`config.mk`:
```
export PLATFORM = asap7
export DESIGN_NAME = fetch_pc_unit
export DESIGN_NICKNAME = d
export VERILOG_FILES = /design/src/rtl/fetch_pc_unit.sv
export SDC_FILE = /design/constraint.sdc
export NUM_CORES = 1
export LEC_CHECK = 0
export ABC_AREA = 1
export BUFFER_PORTS_ARGS = -buffer_cell BUFx2_ASAP7_75t_R
export CAP_MARGIN = 15
export CORE_ASPECT_RATIO = 1.75
export CORE_MARGIN = 2
export CORE_UTILIZATION = 51
export CORNER = WC
export CTS_BUF_LIST = BUFx4_ASAP7_75t_R
export DETAILED_ROUTE_END_ITERATION = 7
export PLACE_DENSITY = 0.79
export SLEW_MARGIN = 20
export SYNTH_ARGS = -nofsm -noshare
export SYNTH_HDL_FRONTEND = slang
export SYNTH_SLANG_ARGS = --single-unit
```
`constraint.sdc`:
```
# times in ps, capacitances in fF
create_clock -name clk -period 370 [get_ports clk]
set_input_delay 74 -clock clk [delete_from_list [all_inputs] [get_ports clk]]
set_output_delay 74 -clock clk [all_outputs]
set_load 2 [all_outputs]
```
`src/rtl/fetch_pc_unit.sv`:
```
// fetch_pc_unit: program counter and single-outstanding instruction fetch
// front end. Holds one fetched instruction for decode and retargets on
// control-flow redirects, draining any in-flight response made stale.
// Optional feature macro: FETCH_MISALIGN_CHK_EN (forces redirect targets to
// word alignment and raises a sticky misalign_err).
module fetch_pc_unit #(
  parameter int               WIDTH     = 32,
  parameter logic [WIDTH-1:0] RESET_VEC = WIDTH'(32'h0000_0060),
  parameter int               STEP      = 4
) (
  input  logic             clk,
  input  logic             rst,
  output logic             imem_read,
  output logic [WIDTH-1:0] imem_address,
  input  logic             imem_resp,
  input  logic [WIDTH-1:0] imem_rdata,
  output logic             if_valid,
  output logic [WIDTH-1:0] if_pc,
  output logic [WIDTH-1:0] if_instr,
  input  logic             if_ready,
  input  logic             redirect_valid,
  input  logic [WIDTH-1:0] redirect_target,
  input  logic             redirect_jalr,
  output logic             misalign_err
);

  typedef enum logic [1:0] {S_IDLE, S_FETCH, S_HOLD, S_DROP} state_t;

  state_t           state_q,    state_d;
  logic [WIDTH-1:0] pc_q,       pc_d;
  logic [WIDTH-1:0] req_addr_q, req_addr_d;
  logic             if_valid_q, if_valid_d;
  logic [WIDTH-1:0] if_pc_q,    if_pc_d;
  logic [WIDTH-1:0] if_instr_q, if_instr_d;
  logic             misalign_q, misalign_d;

  // JALR masking first, then optional word alignment of the new PC.
  function automatic logic [WIDTH-1:0] redirect_pc(input logic [WIDTH-1:0] tgt,
                                                   input logic             jalr);
    logic [WIDTH-1:0] t;
    t = tgt;
    if (jalr) t[0] = 1'b0;
`ifdef FETCH_MISALIGN_CHK_EN
    t[1:0] = 2'b00;
`endif
    return t;
  endfunction

  // A target is misaligned if its low two bits are nonzero after the JALR mask.
  function automatic logic redirect_misaligned(input logic [WIDTH-1:0] tgt,
                                               input logic             jalr);
    logic [1:0] lo;
    lo = tgt[1:0];
    if (jalr) lo[0] = 1'b0;
    return |lo;
  endfunction

  // State and datapath registers; everything returns to its reset value.
  always_ff @(posedge clk) begin
    if (rst) begin
      state_q    <= S_IDLE;
      pc_q       <= RESET_VEC;
      req_addr_q <= RESET_VEC;
      if_valid_q <= 1'b0;
      if_pc_q    <= '0;
      if_instr_q <= '0;
      misalign_q <= 1'b0;
    end else begin
      state_q    <= state_d;
      pc_q       <= pc_d;
      req_addr_q <= req_addr_d;
      if_valid_q <= if_valid_d;
      if_pc_q    <= if_pc_d;
      if_instr_q <= if_instr_d;
      misalign_q <= misalign_d;
    end
  end

  // Next-state, memory request outputs and redirect override.
  always_comb begin
    state_d      = state_q;
    pc_d         = pc_q;
    req_addr_d   = req_addr_q;
    if_valid_d   = if_valid_q;
    if_pc_d      = if_pc_q;
    if_instr_d   = if_instr_q;
    misalign_d   = misalign_q;
    imem_read    = 1'b0;
    imem_address = pc_q;

    case (state_q)
      S_IDLE: begin
        state_d = S_FETCH;
      end
      S_FETCH: begin
        imem_read    = 1'b1;
        imem_address = pc_q;
        req_addr_d   = pc_q;
        if (imem_resp) begin
          if_instr_d = imem_rdata;
          if_pc_d    = pc_q;
          if_valid_d = 1'b1;
          pc_d       = pc_q + WIDTH'(STEP);
          state_d    = S_HOLD;
        end
      end
      S_HOLD: begin
        if (if_ready) begin
          if_valid_d = 1'b0;
          state_d    = S_FETCH;
        end
      end
      S_DROP: begin
        // The stale request must complete before a new one may issue.
        imem_read    = 1'b1;
        imem_address = req_addr_q;
        if (imem_resp) state_d = S_FETCH;
      end
      default: state_d = S_IDLE;
    endcase

    if (redirect_valid) begin
      pc_d       = redirect_pc(redirect_target, redirect_jalr);
      if_valid_d = 1'b0;
      if_pc_d    = if_pc_q;
      if_instr_d = if_instr_q;
      if ((state_q == S_FETCH) || (state_q == S_DROP))
        state_d = imem_resp ? S_FETCH : S_DROP;
      else
        state_d = S_FETCH;
`ifdef FETCH_MISALIGN_CHK_EN
      if (redirect_misaligned(redirect_target, redirect_jalr)) misalign_d = 1'b1;
`else
      misalign_d = misalign_q & ~redirect_misaligned(redirect_target, redirect_jalr);
`endif
    end
  end

  assign if_valid = if_valid_q;
  assign if_pc    = if_pc_q;
  assign if_instr = if_instr_q;
`ifdef FETCH_MISALIGN_CHK_EN
  assign misalign_err = misalign_q;
`else
  assign misalign_err = 1'b0;
`endif

endmodule
```
; Yosys cells after proc, flatten, opt, wreduce, memory -nomap -nowiden
; Index checks and enable logic that the tools add are counted.
[word_totals]
ramBits = 0
latch_bits = 0
output_inout_bits = 99
memories = 0
inputBits = 70
mem_bits_ro = 0
ff_bits = 131
elab_cells = 43
[classes]
eq_ne = 8
div = 0
reduce_logical = 11
n_mul = 0
addsub = 1
n_bitwise = 1
order_cmp = 0
n_mux = 16
shift = 0
[op_table]
columns = cell, n
row1 = 2-to-1 mux 32 bit, 4
row2 = adder 32 x 3 -> 32 bit (second input constant), 1
row3 = 2-to-1 mux 2 bit, 6
row4 = inequality test 3 bit (second input constant), 3
row5 = AND reduction 3 bit, 3
row6 = case mux 2 bit (4 select lines), 1
row7 = nonzero test 2 bit, 3
row8 = equality test 2 bit (second input constant), 2
row9 = 2-to-1 mux 1 bit, 4
row10 = inequality test 2 bit (second input constant), 2
row11 = OR reduction 2 bit, 2
row12 = equality test 2 x 1 -> 1 bit (second input constant), 1
row13 = logical NOT 2 bit, 1
row14 = case mux 1 bit (2 select lines), 1
row15 = AND reduction 2 bit, 1
row16 = logical OR 1 bit, 1
row17 = NOT 1 bit, 1

; Longest topological paths before layout
; Gate-level depths: netlist (run 1).
[depth]
depth_word = 4
mapped_depth = 10
depth_no_buf = 9

; Least setup slack after synthesis (run 1)
; No wires, ideal clock.
[synth_path]
path_kind = reg-to-reg
start = reg state_q[1]
end = reg if_pc_q[19] (netlist: if_pc[19])
required_ps = 341.5
synth_period_minus_slack_ps = 408.2
setup_time_ps = 28.5
path_stages_with_launch = 9
path_buffers = 2
setup_slack_ps = -38.2
arrival_ps = 379.7
cell_sequence = DFFHQNx1 -> INVx2 -> NOR2x2 -> NAND2x2 -> NOR2x2 -> INVx2 -> BUFx3 -> BUFx3 -> OA21x2
[synth_between]
elab_chain_cells = 2
[synth_lines]
columns = element, line_no
row1 = start: declaration, 29  ; state_t state_q, state_d;
row2 = start signal: assignment, 69  ; state_q <= state_d;
row3 = equality test 2 x 1 -> 1 bit, 91  ; case (state_q)
row4 = AND reduction 3 bit (no line), -
row5 = end signal: assignment, 73  ; if_pc_q <= if_pc_d;
row6 = end: declaration, 33  ; logic [WIDTH-1:0] if_pc_q, if_pc_d;
; No other way between the ends.
; A chain may end at the register's enable or synchronous reset.

; Worst setup path after layout (run 1)
[layout_path]
start = reg state_q[1]
end = out imem_address[27]
[layout_between]
elab_chain_cells = 2
[layout_lines]
columns = element, line_no
row1 = equality test 2 bit, 91
row2 = 2-to-1 mux 32 bit, 91
row3 = end: declaration, 14  ; output logic [WIDTH-1:0] imem_address,
; No other way between the ends.

==> key figures, run 1 <==
Outcome
  – Outcome: finished with violations
  – Failing checks: negative setup slack

Synthesis
  – Synth warnings: 1
  – Post-synth cell types: 30
  – Top-count cell post-synth: OA21x2
  – Async set-reset flop share out of synthesis: 0%
  – Cell area after synthesis: approximately 99 sq um
  – Most used DFF post-synth: DFFHQNx1
  – Synth top area share: between 30% and 40%
  – Yosys reg bits: around 130
  – Synth Instances: around 800
  – Post-synth top area cell: DFFHQNx1
  – Synth cell count leaders: 138 x OA21x2, 131 x DFFHQNx1, 114 x INVx1
  – Area contributors post-synth: DFFHQNx1 38%, OA21x2 14%, AOI21x1 8.0%
  – Register area share after synthesis: between 30% and 40%
  – Synth Area per Inst: between 0.1 and 0.15 sq um
  – Post-synthesis net count: 881

Timing
  – Final worst slack: -116 ps
  – Worst slew pin tran: ~190 ps
  – Clock Skew: between 9 and 10 ps
  – Tmin final: approximately 490 ps
  – RSZ-0062 raised after global routing: true
  – TNS Setup: -8364 ps
  – Count of pins over their slew limit: 0
  – Endpoints failing hold: 0
  – Fmax: 2060 MHz
  – Fin Hold WS: 13.8 ps
  – # setup viols final: between 100 and 150
  – Crit share post-route: 131%
  – Slew headroom: around two fifths

Worst setup path
  – Crit end category: output port
  – RR Startpoint: state_q[1]
  – Crit path max fanout: 8
  – CP arrival: between 400 and 500 ps
  – Reg2Reg Depth: 11
  – Critical path launch point type: flip-flop
  – Required time worst endpoint: just under 300 ps
  – Reg-to-reg slack, setup: -74 ps
  – WS Path Type: flip-flop to output port
  – Critical R2R Capture: if_pc[23]

Floorplan
  – Core area: around 190 sq um
  – IO Count: between 150 and 200
  – Die Y: ~22 um
  – DIE AREA: around 330 sq um
  – Initial Utilization: between 50 and 60%
  – Chip width: 14.5 um
  – FP Rows: 67

Routing
  – Total number of vias: around 8300
  – DRT antenna net count: 0
  – DRT Pass-1 Iters: 4
  – Vias/cell: between 6 and 7
  – WL final: roughly 2800 um
  – Post-DR wirelength/cell: 2.25 um
  – Drt initial violations: 151
  – DRC Markers: 0

Job
  – Max-cap violations: 0

Clock network
  – Clock tree from TritonCTS: built
  – Clock-pin slew on the worst setup and hold paths: roughly 39 ps
  – Htree depth: 4
  – TritonCTS Sinks: 131
  – Total CTS buffers: 17
  – Clock buffer depth: 2
  – Clock Latency Late Sink: between 100 and 150 ps
  – Clock Root Buffer: BUFx4

Power
  – Comb power frac: between 20% and 30%
  – Clk pwr share: 27.3%
  – Leakage power figure: 1.92 uW
  – Pwr dens: ~5700 nW/um^2
  – Total power: ~770 uW
  – P_int: 533 uW
  – VDD IR-drop max: 0.00412 V
  – Switching share of power: roughly 30%
  – Sw power: around 230 uW
  – Part of the power in registers: 48.4%

Worst hold path
  – Hold Startpoint: redirect_target[24]
  – Hold WC Path Type: input pin to flip-flop
  – Worst Hold Path EP: pc_q[24]
  – Hold path depth: 4

Final layout
  – N_diodes: 0
  – Non-filler cells, final: around 1200
  – Synth-to-layout area growth: 34.9%
  – Nets: ~1200
  – Share of cells above drive strength 1: a little over half

GRT
  – First-pass GRT wire length: between 4000 and 5000 um
  – Grt total ovfl: 0
  – Vias in the first global route: between 7000 and 8000
  – Largest net degree at the start of global routing: 62
  – GRT Total Usage: 9.62%

Place
  – HPWL after DPL: 1970 um
  – Routability Congestion: 0.568
  – Placed Cells: 1124
  – Port Buf Inserts: ~170
==> cells by family after synthesis <==
family | synth area share (%)
other | 0.0441
and+or+nand+nor | 17.7
AOI/OAI and AO/OA | 32.6
buffers and inverters | 10.6
xor gates and xnor gates | 0.485
DFF | 38.5
==> what timing repair did <==
action | 4_1_cts | 5_1_grt
resized for setup | 46 | 111
hold buffers | 41 | 0
setup buffers | 16 | 16
setup endpoints to repair | 49 | 159
cloned | 5 | 8
pin swaps | 15 | 3
endpoints found under the hold margin | 41 | 0
==> layer usage <==
metal  wire [um]  track usage (%)  vias up
M7             0                0        -
M6             0                0        0
M5           130             3.71        0
M4           256             3.25      101
M3          1510             21.2      469
M2           896             18.1     4494
M1             -                -     3190
==> final cells by class <==
class                   instances  area [sq um]
clock buffers                  18          1.84
clock inverters                14          1.09
fillers                       972          55.6
inverters                     119          5.45
multi-input cells             493          53.0
flip-flops and latches        131          38.2
well taps                     134          3.91
tie cells                       1        0.0437
repair buffers                330          30.3
repair inverters                1        0.0875
==> cell usage in the layout (no fill, tap or decap), types with 4 or more instances in the layout <==
| cell | synthesis | routed |
|---|---|---|
| AND2x4 | 0 | 6 |
| BUFx6f | 2 | 50 |
| OR3x1 | 8 | 8 |
| NAND2x2 | 4 | 32 |
| BUFx4 | 0 | 18 |
| NAND2x1 | 81 | 53 |
| OA211x2 | 15 | 15 |
| BUFx2 | 56 | 240 |
| BUFx3 | 9 | 24 |
| INVx4 | 0 | 6 |
| AOI21x1 | 68 | 68 |
| DFFHQNx1 | 131 | 131 |
| NOR2x1 | 43 | 39 |
| AO21x1 | 45 | 45 |
| AO22x1 | 8 | 8 |
| INVx2 | 5 | 7 |
| OAI21x1 | 12 | 12 |
| INVx1 | 114 | 110 |
| AND3x1 | 7 | 6 |
| AOI211x1 | 4 | 4 |
| BUFx4f | 1 | 4 |
| NOR2x2 | 4 | 9 |
| BUFx12f | 0 | 10 |
| INVx3 | 0 | 8 |
| OA21x2 | 138 | 138 |
| AND2x2 | 28 | 22 |
| NAND3x1 | 7 | 6 |
| AOI22x1 | 7 | 7 |
==> sequential cells by signal (all words and copies together) (netlist names) <==
signal      count
state_q         2
if_valid        1
if_instr       32
pc_q           32
if_pc          32
req_addr_q     32
==> worst max path at each step <==
stage / start / slack (ps) / depth (start not counted) / to
after floorplan: state_q[1] / -37 / 8 / pc_q[4]
after detailed placement: state_q[1] / -6 / 6 / imem_address[24]
after global routing: state_q[1] / -131 / 7 / imem_address[27]
after CTS: state_q[0] / -116 / 5 / imem_address[19]
after global placement: state_q[1] / -4 / 6 / imem_address[25]
final: state_q[1] / -116 / 7 / imem_address[27]
==> power by group through the flow <==
stage	clock network, uW	logic [uW]	registers [uW]
floorplan	0	111	384
global placement	0	155	383
detailed placement	0	155	383
CTS	210	170	370
global route	222	195	372
finish	210	187	372
==> per-stage QoR <==
step	area (sq um)	util, %	worst slack, ps
floorplan	101	-	-36.5
global placement	118	62.2	-3.77
detailed placement	118	62.2	-6.48
CTS	127	67.3	-116
global route	134	70.6	-131
finish	134	70.6	-116
==> critical path, cell delays in order, from the launching register on <==
cell      delay, ps
DFFHQNx1         85
BUFx3            37
NOR2x2           24
BUFx6f           37
BUFx12f          35
NAND2x2          19
OA21x2           35
BUFx6f           24
(Power assumes the default switching activity.)
==> inputs of run 2 (changes only) <==
--- a/config.mk
+++ b/config.mk
@@ -6,15 +6,16 @@
 export NUM_CORES = 1
 export LEC_CHECK = 0
 export ABC_AREA = 1
-export BUFFER_PORTS_ARGS = -buffer_cell BUFx2_ASAP7_75t_R
 export CAP_MARGIN = 15
 export CORE_ASPECT_RATIO = 1.75
 export CORE_MARGIN = 2
-export CORE_UTILIZATION = 51
+export CORE_UTILIZATION = 55
 export CORNER = WC
 export CTS_BUF_LIST = BUFx4_ASAP7_75t_R
 export DETAILED_ROUTE_END_ITERATION = 7
-export PLACE_DENSITY = 0.79
+export DONT_BUFFER_PORTS = 1
+export GPL_TIMING_DRIVEN = 0
+export PLACE_DENSITY = 0.76
 export SLEW_MARGIN = 20
 export SYNTH_ARGS = -nofsm -noshare
 export SYNTH_HDL_FRONTEND = slang
==> key figures, run 2 (synthesis results as in run 1) <==
GRT
  – First-pass GRT wire length: 4410 um (+9.2%)
  – Largest net degree at the start of global routing: 17 (-73%)
  – Vias in the first global route: 7738 (+1.3%)
  – Grt total ovfl: 0 (unchanged)
  – GRT Total Usage: 11.6% (+2.0 points)

Clock network
  – Clock Root Buffer: BUFx4
  – Htree depth: 4 (unchanged)
  – Clock Latency Late Sink: 112 ps (about the same)
  – Clock-pin slew on the worst setup and hold paths: 34 ps (-5 ps)
  – Clock tree from TritonCTS: built
  – TritonCTS Sinks: 131 (unchanged)
  – Total CTS buffers: 17 (unchanged)
  – Clock buffer depth: 2 (unchanged)

Timing
  – RSZ-0062 raised after global routing: true
  – Clock Skew: 9.04 ps (-0.0156 ps)
  – Worst slew pin tran: 134 ps (-54.6 ps)
  – Crit share post-route: 122% (-9.5 points)
  – # setup viols final: 130 (+0.78%)
  – Tmin final: 451 ps (-35.2 ps)
  – Endpoints failing hold: 0 (unchanged)
  – Final worst slack: -81.2 ps (+35.2 ps)
  – Slew headroom: 58.3% (+17 points)
  – Fin Hold WS: 9.84 ps (-3.98 ps)
  – Fmax: 2220 MHz (+7.8%)
  – TNS Setup: -6285 ps (+2079 ps)
  – Count of pins over their slew limit: 0 (unchanged)

Floorplan
  – FP Rows: 65 (-3.0%)
  – DIE AREA: 308 sq um (-5.7%)
  – Chip width: 14.2 um (-2.7%)
  – Initial Utilization: 56.0% (+3.6 points)
  – IO Count: 169 (unchanged)
  – Die Y: 21.8 um (-3.0%)
  – Core area: 177 sq um (-6.5%)

Routing
  – Vias/cell: 7.14 (+7.3%)
  – DRT antenna net count: 0 (unchanged)
  – Post-DR wirelength/cell: 2.68 um (+19%)
  – DR WL M3: 1660 um (+9.9%)
  – Routed wl M4: 350 um (+37%)
  – Drt initial violations: 122 (-19%)
  – DRT Pass-1 Iters: 4 (unchanged)
  – Total number of vias: 8107 (-1.8%)
  – DRC Markers: 0 (unchanged)
  – WL M2: 838 um (-6.5%)
  – WL final: 3040 um (+9.0%)

Place
  – HPWL after DPL: 2130 um (+8.6%)
  – Routability Congestion: 0.575 (+1.3%)
  – Pre-CTS setup slack: -108 ps (-101 ps)
  – Port Buf Inserts: 0 (-100%)

Worst setup path
  – Crit path max fanout: 10 (+2)
  – WS Path Type: flip-flop to output port
  – Critical path, cell by cell: NOR2x2, BUFx6f, NAND2x1, OA21x2
  – CP peak stage delay: 99 ps (+15 ps)
  – Required time worst endpoint: 296 ps (about the same)
  – CP arrival: 377 ps (-35 ps)
  – Critical Path Slowest Stage Cell: DFFHQNx1
  – Critical path launch point type: flip-flop
  – Crit end category: output port

Power
  – Pwr dens: 5920 nW/um^2 (+3.3%)
  – Total power: 760 uW (-1.0%)
  – VDD IR-drop max: 0.00328 V (-20%)
  – Leakage power figure: 1.83 uW (-5.0%)

Outcome
  – Outcome: finished with violations
  – Failing checks: negative setup slack

Final layout
  – Nets: 1063 (-8.7%)
  – Fillers: 802 (-17%)
  – Most frequent cells in the layout: 154 x BUFx2, 138 x OA21x2, 130 x DFFHQNx1
  – Share of cells above drive strength 1: 50.4% (-4.1 points)
  – Most common library cell in the layout ignoring fill and taps: BUFx2
  – Synth-to-layout area growth: 29.3%
  – N_diodes: 0 (unchanged)

Job
  – Max-cap violations: 0 (unchanged)

Worst hold path
  – Hold WC Path Type: input pin to flip-flop
run 2: cell types whose count changed in the layout (fill, tap and decap cells not counted), moves of 8 or more:
cell	before	now
NAND2x1	53	63
BUFx12f	10	31
AO22x1	8	0
BUFx2	240	154
AO22x2	0	8
NAND2x2	32	22
BUFx6f	50	21
run 2: final cells by class:
| cell class | instances | area [sq um] | share of cell area [%] |
|---|---|---|---|
| clock buffer | 18 | 1.84 | 1.43 |
| tie | 1 | 0.0437 | 0.0341 |
| inverter | 119 | 5.69 | 4.43 |
| clock inverter | 14 | 1.11 | 0.864 |
| tap | 130 | 3.79 | 2.95 |
| sequential | 131 | 38.2 | 29.8 |
| buffer | 53 | 6.90 | 5.38 |
| multi-input combinational | 492 | 52.9 | 41.2 |
| timing repair buffer | 178 | 17.8 | 13.9 |
run 2: worst max-delay path: cells and delay by family, from the launching register on:
family	cells	cell delay [ps]
flops	1	99
compound gates	1	41
buf+inv	1	50
simple gates	2	70
run 2: final timing paths:
path / startpoint / endpoint / slack (ps) / cells after the start
max: state_q[1] / imem_address[25] / -81 / 4
min: imem_resp / state_q[1] / 10 / 3
max reg2reg: state_q[1] / if_pc[30] / -62 / 11
min reg2reg: req_addr_q[12] / req_addr_q[12] / 81 / 1
run 2: metrics by stage:
| step | cell area (sq um) | util, % | std cells |
|---|---|---|---|
| detailed placement | 105 | 59.3 | 941 |
| global placement | 105 | 59.3 | 941 |
| floorplan | 101 | - | 811 |
| finish | 128 | 72.4 | 1136 |
| CTS | 127 | 71.7 | 1131 |
| global route | 128 | 72.4 | 1136 |
run 2: metal layers:
| metal | track usage [%] | up-vias | share of wire (%) |
|---|---|---|---|
| M2 | 19.6 | 4387 | 28 |
| M7 | 0 | - | 0 |
| M4 | 4.22 | 136 | 11 |
| M3 | 26.8 | 597 | 55 |
| M1 | - | 2985 | - |
| M6 | 0 | 0 | 0 |
| M5 | 5.19 | 2 | 6.4 |
run 2: timing repair:
action / in CTS / in global routing
gates cloned: 16 / 0
endpoints found under the hold margin: 61 / 0
pin swaps: 45 / 23
setup endpoints to repair: 129 / 160
hold buffers: 102 / 0
setup buffers: 54 / 8
gates resized for setup: 155 / 30
run 2: power by group:
| part | leakage [uW] | switching [uW] | total, uW | internal [uW] |
|---|---|---|---|---|
| clock | 0.0467 | 129 | 210 | 81.1 |
| combinational | 1.42 | 89.6 | 177 | 86.4 |
| sequential | 0.356 | 15.3 | 372 | 357 |
